===== src/rtl/axi_write_slave.sv =====
// AXI4 INCR write slave: one outstanding burst, beats forwarded to a registered memory write port.
// Optional feature macro: AXI_WSLV_RANGE_CHECK_EN (reject beats that fall outside MEM_BYTES).
module axi_write_slave #(
  parameter int unsigned ADDR_WIDTH = 32,
  parameter int unsigned DATA_WIDTH = 128,
  parameter int unsigned MEM_BYTES  = 65536
) (
  input  logic                      clk,
  input  logic                      rst_n,
  input  logic                      axi_awvalid,
  output logic                      axi_awready,
  input  logic [ADDR_WIDTH-1:0]     axi_awaddr,
  input  logic [7:0]                axi_awlen,
  input  logic                      axi_wvalid,
  output logic                      axi_wready,
  input  logic [DATA_WIDTH-1:0]     axi_wdata,
  input  logic [DATA_WIDTH/8-1:0]   axi_wstrb,
  input  logic                      axi_wlast,
  output logic                      axi_bvalid,
  input  logic                      axi_bready,
  output logic [1:0]                axi_bresp,
  output logic                      mem_we,
  output logic [ADDR_WIDTH-1:0]     mem_addr,
  output logic [DATA_WIDTH-1:0]     mem_wdata,
  output logic [DATA_WIDTH/8-1:0]   mem_wstrb
);

  localparam int unsigned STRB_W = DATA_WIDTH / 8;
  localparam int unsigned EXT_W  = ADDR_WIDTH + 1;

  typedef enum logic [1:0] {IDLE, DATA, RESP} state_t;

  state_t                r_state;
  state_t                w_state_nxt;
  logic [ADDR_WIDTH-1:0] r_addr;
  logic [7:0]            r_cnt;
  logic                  r_err;
  logic                  w_aw_hs;
  logic                  w_w_hs;
  logic                  w_b_hs;
  logic                  w_final;
  logic                  w_last_err;
  logic                  w_range_err;

  assign w_aw_hs    = axi_awvalid & axi_awready;
  assign w_w_hs     = axi_wvalid & axi_wready;
  assign w_b_hs     = axi_bvalid & axi_bready;
  assign w_final    = (r_cnt == 8'd0);
  assign w_last_err = axi_wlast ^ w_final;

`ifdef AXI_WSLV_RANGE_CHECK_EN
  // Beat end computed one bit wider so addresses near 2^ADDR_WIDTH cannot wrap into range.
  logic [EXT_W-1:0] w_beat_end;
  assign w_beat_end  = {1'b0, r_addr} + EXT_W'(STRB_W);
  assign w_range_err = (w_beat_end > EXT_W'(MEM_BYTES));
`else
  logic [31:0] w_unused_mem_bytes;
  assign w_unused_mem_bytes = 32'(MEM_BYTES);
  assign w_range_err        = 1'b0;
`endif

  // State register
  always_ff @(posedge clk or negedge rst_n) begin
    if (!rst_n) r_state <= IDLE;
    else        r_state <= w_state_nxt;
  end

  // Next-state logic; the final beat ends the burst whatever wlast says
  always_comb begin
    w_state_nxt = r_state;
    case (r_state)
      IDLE:    if (w_aw_hs)           w_state_nxt = DATA;
      DATA:    if (w_w_hs && w_final) w_state_nxt = RESP;
      RESP:    if (w_b_hs)            w_state_nxt = IDLE;
      default:                        w_state_nxt = IDLE;
    endcase
  end

  // Channel ready/valid flops mirror the state being entered
  always_ff @(posedge clk or negedge rst_n) begin
    if (!rst_n) begin
      axi_awready <= 1'b1;
      axi_wready  <= 1'b0;
      axi_bvalid  <= 1'b0;
      axi_bresp   <= 2'b00;
    end else begin
      axi_awready <= (w_state_nxt == IDLE);
      axi_wready  <= (w_state_nxt == DATA);
      axi_bvalid  <= (w_state_nxt == RESP);
      if (w_w_hs && w_final)
        axi_bresp <= (r_err | w_last_err | w_range_err) ? 2'b10 : 2'b00;
      else if (w_b_hs)
        axi_bresp <= 2'b00;
    end
  end

  // Burst tracking: beat address, remaining-beat counter, sticky error
  always_ff @(posedge clk or negedge rst_n) begin
    if (!rst_n) begin
      r_addr <= '0;
      r_cnt  <= 8'd0;
      r_err  <= 1'b0;
    end else if (w_aw_hs) begin
      r_addr <= axi_awaddr;
      r_cnt  <= axi_awlen;
      r_err  <= 1'b0;
    end else if (w_w_hs) begin
      r_addr <= r_addr + ADDR_WIDTH'(STRB_W);
      r_cnt  <= r_cnt - 8'd1;
      if (w_last_err || w_range_err) r_err <= 1'b1;
    end
  end

  // Memory write port, one cycle behind the W handshake
  always_ff @(posedge clk or negedge rst_n) begin
    if (!rst_n) begin
      mem_we    <= 1'b0;
      mem_addr  <= '0;
      mem_wdata <= '0;
      mem_wstrb <= '0;
    end else begin
      mem_we <= w_w_hs & ~w_range_err;
      if (w_w_hs) begin
        mem_addr  <= r_addr;
        mem_wdata <= axi_wdata;
        mem_wstrb <= axi_wstrb;
      end
    end
  end

endmodule

===== config.mk =====
export PLATFORM = ihp-sg13g2
export DESIGN_NAME = axi_write_slave
export DESIGN_NICKNAME = d
export VERILOG_FILES = /design/src/rtl/axi_write_slave.sv
export SDC_FILE = /design/constraint.sdc
export NUM_CORES = 1
export LEC_CHECK = 0
export BUFFER_PORTS_ARGS = -buffer_cell sg13g2_buf_2
export CORE_MARGIN = 18
export CORE_UTILIZATION = 55
export CTS_BUF_LIST = sg13g2_buf_8
export DETAILED_ROUTE_END_ITERATION = 10
export PLACE_DENSITY = 0.94
export SLEW_MARGIN = 15
export SYNTH_ARGS = -nofsm -noshare
export SYNTH_HDL_FRONTEND = slang
export SYNTH_SLANG_ARGS = --single-unit

===== constraint.sdc =====
create_clock -name clk -period 3 [get_ports clk]
set_input_delay 0.45 -clock clk [delete_from_list [all_inputs] [get_ports clk]]
set_output_delay 0.45 -clock clk [all_outputs]
set_load 0.01 [all_outputs]

; ---- Yosys cells after proc, flatten, opt, wreduce, memory -nomap -nowiden
; Index checks and enable logic that the tools add are counted.
[classes]
mux = 14
n_addsub = 2
n_bitwise = 5
n_reduce_logical = 8
n_eq_ne = 4
[op_table]
columns = op, count
row1 = $mux W32, 2
row2 = $add A32 B5 Y32 const B, 1
row3 = $mux W8, 2
row4 = $mux W2, 6
row5 = $logic_not A8 Y1, 1
row6 = $sub A8 B1 Y8 const B, 1
row7 = $pmux W2 S3, 1
row8 = $reduce_bool A2 Y1, 3
row9 = $eq A2 B1 Y1 const B, 2
row10 = $eq A2 B2 Y1 const B, 2
row11 = $logic_not A2 Y1, 2
row12 = $and A1 B1 Y1, 3
row13 = $mux W1, 3
row14 = $reduce_and A2 Y1, 1
row15 = $logic_and A1 B1 Y1, 1
row16 = $or A1 B1 Y1, 1
row17 = $xor A1 B1 Y1, 1
[word_totals]
register_bits = 225
inputBits = 190
word_cells = 45
output_inout_bits = 182

; ---- Depth between registers and ports, before layout
; Gate-level depths: netlist of the first run.
[logic_depth]
depth_word = 5
mapped_depth = 8
mapped_depth_nobuf = 6

; ---- Worst setup path before layout of the first run
; Ideal clock, no wire load.
[synth_path]
path_type = input port to flip-flop
startpoint = input axi_wvalid
endpoint = register r_addr[24]
path_stages = 7
t_arrival_ps = 1245
n_path_buf = 2
setup_time_ps = 128
required_time_ps = 2872
slack_ps = 1627
cell_sequence = and4_1 -> buf_2 -> nand4_1 -> buf_4 -> nor3_1 -> xnor2_1 -> a21oi_1
[synth_between]
elab_chain_cells = 2
[synth_rtl]
columns = element, line_no
row1 = start: declaration, 14  ; input logic axi_wvalid,
row2 = $and A1 B1 Y1, 46  ; assign w_w_hs = axi_wvalid & axi_wready;
row3 = $reduce_bool A2 Y1 (no line), n/a
row4 = end signal: assignment, 104  ; r_addr <= axi_awaddr;
row5 = end signal: assignment, 108  ; r_addr <= r_addr + ADDR_WIDTH'(STRB_W);
row6 = end: declaration, 35  ; logic [ADDR_WIDTH-1:0] r_addr;
; No other way between the ends.
; A chain may end at the register's enable or synchronous reset.

==> flow_metrics.tcl, run 1 <==
set metrics [dict create \
    hold_class "flop to flop" \
    min_period_ns 1.63 \
    overflow 0 \
    die_w_um 208 \
    insertion_delay_ns 0.26 \
    switchingPower_uw 2210 \
    combPwrFrac_pct 23.5 \
    layout_common_cells "373 x buf_2, 222 x dfrbpq_1, 171 x mux2_1" \
    cts_tree "done" \
    ant_nets 0 \
    p_sw_share_pct 22.8 \
    final.fill_count 1153 \
    grt_start_max_net_pins 9 \
    cts_root_buffer "buf_8" \
    setup_tns_ns 0 \
    io_pins 372 \
    maxSlewViolCount 0 \
    tightest_slew_ns 0.328 \
    diodes 0 \
    vias_per_cell 6.02 \
    cts_setup_buffers 0 \
    hold_path_depth 2 \
    coreArea_um2 29200 \
    wire_per_inst_um 35.9 \
    ys_ff_latch 222 \
    timing.slew.headroom_pct 86.9 \
    cp-start-kind "flop" \
    synth_top_area_share_pct 66.5 \
    synth_ff_type "dfrbpq_1" \
    drv_fanout 0 \
    dpl_cell_area_um2 20000 \
    cts_resized 0 \
    p_leak_uw 0.707 \
    io_buffers 370 \
    antenna_found_initial 0 \
    maxCapViolCount 0 \
    cts-hold-fix-buffers 0 \
    cts.path.max_buffers 3 \
    crit_required_ns 3.14 \
    track_usage_pct 11.5 \
    post-dp-hpwl_mm 30.9 \
    htreeDepth 2 \
    grt_pass1_vias 6985 \
    clock_skew_ns 0.00928 \
    mostFrequentLayoutCell "buf_2" \
    endpoint_kind "flop" \
    hold_viol_final 0 \
    synthToLayoutAreaGrowth_pct 27.3 \
    placementRows 45 \
    die_h_um 208 \
    avgSynthCellArea_um2 25.4 \
    vdd_ir_drop_max_mv 5.22 \
    finalSetupViolCount 0 \
    gp_congestion 0.593 \
    reg2reg_to "mem_wdata[34]" \
    path_max_fanout 8 \
    rsz0062_at_grt "no" \
    regToRegSetupSlack_ns 1.37 \
    crit_top_cell "buf_1" \
    final_area_um2 20800 \
    syn_nets 835 \
    synth_area_leaders "dfrbpq_1 66%, mux2_1 19%, o21ai_1 2.5%" \
    p_seq_share_pct 60.9 \
    internal-power_uw 7460 \
    numCtsBuffers 33 \
    slowest_stage "buf_1" \
    clk_pin_slew_ns 0.03 \
    finalCritPeriodShare_pct 54.2 \
    p_clk_share_pct 15.6 \
    power_density_nw_per_um2 464 \
    status "completed" \
    crit_arrival_ns 1.76 \
    finalPower_uw 9670 \
    multi_input_area_um2 5090 \
    synth_area_um2 16400 \
    synth.yosys.seq_area_share_pct 66.5 \
    vias 6601 \
    drt_first_iter_violations 319 \
    syn_inst 645 \
    ff_latch_area_um2 10900 \
    die_area_um2 43500 \
    hold_path_startpoint "mem_addr[20]" \
    timing.rr.start "r_state[0]" \
    yosysTopAreaCell "dfrbpq_1" \
    totalWireLength_mm 39.3 \
    min_delay_worst_endpoint "mem_addr[20]" \
    yosysWarnings 1 \
    tap_cells 0 \
    cpPeakStageDelay_ns 0.29 \
    final_nets 1288 \
    drive_gt1_share_pct 37.6 \
    drc_errors 0 \
    cts_sinks 222 \
    dr.pass1.iters 4 \
    crit_chain "nand2_1 -> inv_1 -> buf_1 -> buf_1 -> buf_1 -> mux2_1" \
    grt_pass1_wl_mm 56.2 \
    worst_r2r_path_depth 6 \
    worstSetupPathType "flop to flop" \
    fmax_ghz 0.615 \
    start_util_pct 56.0 \
    synth.distinct_cells 29 \
]
per-layer routing:
metal | wire length [um] | GRT usage, %
Metal2 | 20700 | 28.7
Metal5 | 4 | 0
Metal4 | 560 | 0.194
Metal3 | 18100 | 18.1
synth_stat cells, types with 2 or more instances:
| cell | number |
|---|---|
| xor2_1 | 8 |
| nand3_1 | 7 |
| and3_1 | 2 |
| nor4_1 | 3 |
| a21oi_1 | 5 |
| nand4_1 | 4 |
| and4_1 | 3 |
| mux2_1 | 171 |
| a22oi_1 | 2 |
| buf_2 | 4 |
| inv_1 | 15 |
| nor2_1 | 10 |
| dfrbpq_1 | 222 |
| buf_1 | 32 |
| and2_1 | 3 |
| xnor2_1 | 26 |
| o21ai_1 | 45 |
| nand2_1 | 53 |
| nor2b_1 | 5 |
| nor3_1 | 12 |
| nor4_2 | 5 |
how the worst max path moves through the flow:
stage / startpoint / end / cells past startpoint
2_1_floorplan: axi_wvalid / r_addr[24] / 7
3_3_place_gp: axi_wvalid / mem_wdata[21] / 7
3_5_place_dp: axi_wvalid / mem_wdata[27] / 7
4_1_cts: r_state[0] / mem_wdata[34] / 6
5_1_grt: r_state[0] / mem_wdata[34] / 6
6_report: r_state[0] / mem_wdata[34] / 6
power by group through the flow:
stage               registers (uW)  clock network [uW]  logic (uW)
floorplan                     5940                   0        1070
global placement              5860                   0        2160
detailed placement            5900                   0        2240
CTS                           5880                1520        2280
global route                  5970                1610        2440
finish                        5890                1510        2270
cell type report:
type,instances,share of cell area [%]
Tie cell,1,0.0349
Clock inverter,1,0.0349
Timing Repair Buffer,456,19.1
Inverter,15,0.392
Clock buffer,33,3.74
Multi-Input combinational cell,369,24.4
Sequential cell,222,52.2
metrics by stage:
step | cells | hold slack [ns] | setup WS, ns | utilization, %
detailed placement | 1063 | 0.277 | 1.17 | 68.5
CTS | 1097 | 0.287 | 1.36 | 71.2
global route | 1097 | 0.300 | 1.25 | 71.2
global placement | 1063 | 0.272 | 1.22 | 68.5
floorplan | 645 | 0.262 | 1.63 | -
finish | 1097 | 0.284 | 1.37 | 71.2
registers in the layout (all words and copies together) (netlist names):
signal and count:
axi_awready 1, axi_bresp 1, axi_bvalid 1, mem_addr 32, mem_wdata 128, mem_we 1, mem_wstrb 16, r_addr 32
r_cnt 8, r_err 1, r_state 1
cell families (layout without fill, tap and decap cells):
| group | count (synthesis) | count (layout) | share of synthesized area (%) |
|---|---|---|---|
| AO/OA/AOI/OAI | 53 | 53 | 2.99 |
| XOR/XNOR | 34 | 34 | 3.02 |
| buffers and inverters | 53 | 505 | 2.37 |
| flip-flops | 222 | 222 | 66.5 |
| multiplexers | 171 | 171 | 19.0 |
| other | 1 | 1 | 0.0444 |
| AND/OR/NAND/NOR | 111 | 111 | 6.11 |
critical path: cells and delay by family (launching register included):
family / cells / cell delay, ns
flops: 1 / 0.26
mux: 1 / 0.23
buf+inv: 4 / 0.90
simple gates: 1 / 0.10
(Power assumes the default switching activity.)
==> inputs of run 2 (changes only) <==
Settings changed: CORE_UTILIZATION 55 to 51, PLACE_DENSITY 0.94 to 0.89.
Clock period 3 ns to 1.66 ns, I/O delays scaled along.
==> flow_metrics.tcl, run 2 (synthesis gave the netlist of run 1 again) <==
set metrics [dict create \
    track_usage_pct 10.1 \
    dr_wl_metal4_um 95 \
    grt_pass1_wl_mm 53.2 \
    clk_pin_slew_ns 0.03 \
    drc_errors 0 \
    antenna_found_initial 0 \
    die_w_um 215 \
    final_area_um2 21100 \
    path_max_fanout 8 \
    cts_sinks 222 \
    post-dp-hpwl_mm 31.1 \
    crit_top_cell "buf_2" \
    clock_skew_ns 0.00631 \
    wl_metal3_mm 18.4 \
    mostFrequentLayoutCell "buf_2" \
    maxCapViolCount 0 \
    crit_arrival_ns 1.64 \
    placementRows 47 \
    finalCritPeriodShare_pct 90.2 \
    diodes 0 \
    timing.rr.start "r_state[0]" \
    slowest_stage "dfrbpq_1" \
    drive_gt1_share_pct 39.2 \
    htreeDepth 2 \
    cts_tree "done" \
    crit_chain "nand2_1 -> inv_1 -> buf_8 -> buf_1 -> buf_2 -> buf_2 -> mux2_1" \
    fmax_ghz 0.668 \
    die_h_um 215 \
    layout_common_cells "392 x buf_2, 222 x dfrbpq_1, 171 x mux2_1" \
    dr.pass1.iters 4 \
    wire_per_inst_um 33.6 \
    vias 6325 \
    worstSetupPathType "flop to flop" \
    hold_viol_final 0 \
    setup_slack_ns 0.162 \
    cp-start-kind "flop" \
    die_area_um2 46300 \
    io_buffers 370 \
    tap_cells 0 \
    cts-hold-fix-buffers 0 \
    rsz0062_at_grt "no" \
    maxSlewViolCount 0 \
    largestRegisters "mem_wdata (128), mem_addr (32), r_addr (32)" \
    cts_resized 0 \
    p_leak_uw 0.839 \
    grt_pass1_vias 6974 \
    coreArea_um2 31700 \
    cts_root_buffer "buf_8" \
    grt_start_max_net_pins 9 \
    io_pins 372 \
    largest_reg_flops 128 \
    final_nets 1302 \
    power_density_nw_per_um2 829 \
    ant_nets 0 \
    hold_path_startpoint "axi_awaddr[9]" \
    gp_congestion 0.583 \
    endpoint_kind "flop" \
    vdd_ir_drop_max_mv 9.95 \
    synthToLayoutAreaGrowth_pct 28.7 \
    worst_hold_slack_ns 0.148 \
    cts.path.max_buffers 3 \
    insertion_delay_ns 0.26 \
    status "completed" \
    hold_class "input port to flop" \
    dp_slack_ns 0.0925 \
    totalWireLength_mm 37.4 \
    timing.slew.headroom_pct 86.8 \
    start_util_pct 51.6 \
    finalSetupViolCount 0 \
    drv_fanout 0 \
    cts_setup_buffers 0 \
    cpPeakStageDelay_ns 0.25 \
    largest-register "mem_wdata" \
    setup_tns_ns 0 \
    tightest_slew_ns 0.331 \
    vias_per_cell 5.69 \
    drt_first_iter_violations 209 \
    critPathLaunch "r_state[0]" \
    wl_metal2_mm 18.9 \
    numCtsBuffers 33 \
    min_period_ns 1.50 \
    dpl_cell_area_um2 20300 \
    crit_required_ns 1.80 \
    overflow 0 \
]
==> run 2: changes by cell type in the layout (fill, tap and decap cells not counted) <==
cell   before  now
inv_2       1    0
buf_1      83   72
inv_1      15   17
buf_2     373  392
buf_4       0    1
buf_8      33   38
==> run 2: final timing paths <==
check                      slack (ns)  cells past startpoint       endpoint
max                              0.16                      7  mem_wdata[98]
min                              0.15                      3      r_addr[9]
max reg2reg                      0.16                      7  mem_wdata[98]
min reg2reg                      0.29                      2   mem_addr[31]
max in group asynchronous        0.80                      4   mem_wdata[5]
min in group asynchronous        0.41                      2  mem_wdata[22]
==> run 2: where the power goes <==
group / switching [uW] / total, uW / internal (uW)
clock network: 1230 / 2700 / 1470
registers: 791 / 10600 / 9800
logic: 1870 / 4170 / 2300
==> run 2: critical path, delay by kind of cell, from the launching register on <==
family,cells,cell delay (ns)
multiplexers,1,0.19
buffers and inverters,5,0.83
AND/OR/NAND/NOR,1,0.12
flip-flops,1,0.25
==> run 2: final cells by class <==
type / count / area (um^2)
Sequential cell: 222 / 10900
Fill cell: 1388 / 10700
Multi-Input combinational cell: 369 / 5090
Timing Repair Buffer: 470 / 4210
Clock buffer: 33 / 778
Inverter: 15 / 81.6
Clock inverter: 2 / 10.9
Tie cell: 1 / 7.26
==> run 2: stage by stage <==
stage | instances | util (%) | total power [uW]
after detailed placement | 1077 | 63.9 | 14800
after global routing | 1112 | 66.4 | 18100
after floorplan | 645 | - | 12700
after CTS | 1112 | 66.4 | 17500
after global placement | 1076 | 63.8 | 14600
final | 1112 | 66.4 | 17500
==> run 2: per-layer routing <==
| metal | global-route usage [%] | vias to the layer above | part of all wire (%) |
|---|---|---|---|
| Metal1 | - | 3355 | - |
| Metal2 | 23.4 | 2932 | 51 |
| Metal3 | 17.7 | 38 | 49 |
| Metal4 | 0 | 0 | 0.25 |
| Metal5 | 0 | - | 0 |
==> inputs of run 3 (changes only) <==
Settings changed: BUFFER_PORTS_ARGS -buffer_cell sg13g2_buf_2 to -buffer_cell sg13g2_buf_1.
==> flow_metrics.tcl, run 3 (synthesis gave the netlist of run 1 again) <==
set metrics [dict create \
    status "completed" \
    die_w_um 215 \
    start_util_pct 51.6 \
    dr_wl_metal4_um 294 \
    fmax_ghz 0.687 \
    grt_start_max_net_pins 9 \
    hold_class "input port to flop" \
    mostFrequentLayoutCell "buf_1" \
    insertion_delay_ns 0.26 \
    largest_reg_flops 128 \
    clk_pin_slew_ns 0.03 \
    grt_pass1_wl_mm 54.4 \
    finalCritPeriodShare_pct 87.7 \
    min_period_ns 1.46 \
    grt_pass1_vias 6841 \
    drv_fanout 0 \
    antenna_found_initial 0 \
    setup_tns_ns 0 \
    drc_errors 0 \
    largest-register "mem_wdata" \
    cts_root_buffer "buf_8" \
    dr.pass1.iters 4 \
    power_density_nw_per_um2 837 \
    utilization_pct 64.4 \
    wire_per_inst_um 33.8 \
    clock_skew_ns 0.00837 \
    maxCapViolCount 0 \
    ant_nets 0 \
    vias_per_cell 5.73 \
    maxSlewViolCount 0 \
    setup_slack_ns 0.205 \
    overflow 0 \
    final.fill_count 1435 \
    numCtsBuffers 33 \
    p_leak_uw 0.854 \
    die_area_um2 46300 \
    post-dp-hpwl_mm 30.8 \
    worstSetupPathType "flop to flop" \
    multi_input_area_um2 5090 \
    tap_cells 0 \
    synthToLayoutAreaGrowth_pct 24.9 \
    endpoint_kind "flop" \
    cts-hold-fix-buffers 0 \
    drt_first_iter_violations 233 \
    wl_metal3_mm 18.0 \
    io_pins 372 \
    dp_slack_ns 0.116 \
    ff_latch_area_um2 10900 \
    rsz0062_at_grt "no" \
    crit_arrival_ns 1.60 \
    vias 6399 \
    placementRows 47 \
    htreeDepth 2 \
    cp-start-kind "flop" \
    worst_hold_slack_ns 0.143 \
    hold_viol_final 0 \
    crit_required_ns 1.80 \
    wl_metal2_mm 19.3 \
    layout_common_cells "439 x buf_1, 222 x dfrbpq_1, 171 x mux2_1" \
    largestRegisters "mem_wdata (128), mem_addr (32), r_addr (32)" \
    path_max_fanout 8 \
    cts.path.max_buffers 3 \
    cts_setup_buffers 0 \
    vdd_ir_drop_max_mv 12.1 \
    totalWireLength_mm 37.7 \
    die_h_um 215 \
    finalSetupViolCount 0 \
    gp_congestion 0.590 \
    drive_gt1_share_pct 6.54 \
    final_nets 1306 \
    tightest_slew_ns 0.267 \
    diodes 0 \
    cts_sinks 222 \
    timing.slew.headroom_pct 89.4 \
    cts_resized 0 \
    io_buffers 370 \
    track_usage_pct 10.3 \
    coreArea_um2 31700 \
    cts_tree "done" \
]
run 3: metal layers:
| layer | part of all wire [%] | track usage (%) |
|---|---|---|
| Metal5 | 0.037 | 0 |
| Metal4 | 0.78 | 0.115 |
| Metal3 | 48 | 17.2 |
| Metal2 | 51 | 24.7 |
run 3: area by class of cell:
type / count / area share [%]
clock buffer: 33 / 3.81
clock inverter: 2 / 0.0533
inverter: 15 / 0.400
multi-input combinational: 369 / 24.9
sequential: 222 / 53.2
tie: 1 / 0.0355
timing repair buffer: 474 / 17.6
run 3: through the flow:
stage | total power, uW | cells | area [um^2]
2_1_floorplan | 12700 | 645 | 16400
3_3_place_gp | 14200 | 1080 | 19600
3_5_place_dp | 14400 | 1081 | 19600
4_1_cts | 17200 | 1116 | 20400
5_1_grt | 17800 | 1116 | 20400
6_report | 17100 | 1116 | 20400
run 3: worst paths after layout:
path / from / end / slack [ns] / cells after the start
worst max-delay path: r_state[0] / mem_wdata[115] / 0.20 / 7
worst min-delay path: axi_awaddr[8] / r_addr[8] / 0.14 / 3
worst max register to register: r_state[0] / mem_wdata[115] / 0.20 / 7
worst min register to register: mem_addr[31] / mem_addr[31] / 0.28 / 2
max in group asynchronous: rst_n / mem_wdata[88] / 0.82 / 3
min in group asynchronous: rst_n / r_addr[9] / 0.32 / 1
run 3: where the power goes:
group / internal [uW] / switching (uW)
sequential: 9800 / 789
clock: 1470 / 1240
combinational: 1950 / 1850
total: 13200 / 3880
run 3: critical path, stage by stage, from the launching register on:
cell	delay, ns
dfrbpq_1	0.24
nand2_1	0.14
inv_1	0.19
buf_8	0.14
buf_8	0.09
buf_2	0.09
buf_1	0.23
mux2_1	0.22
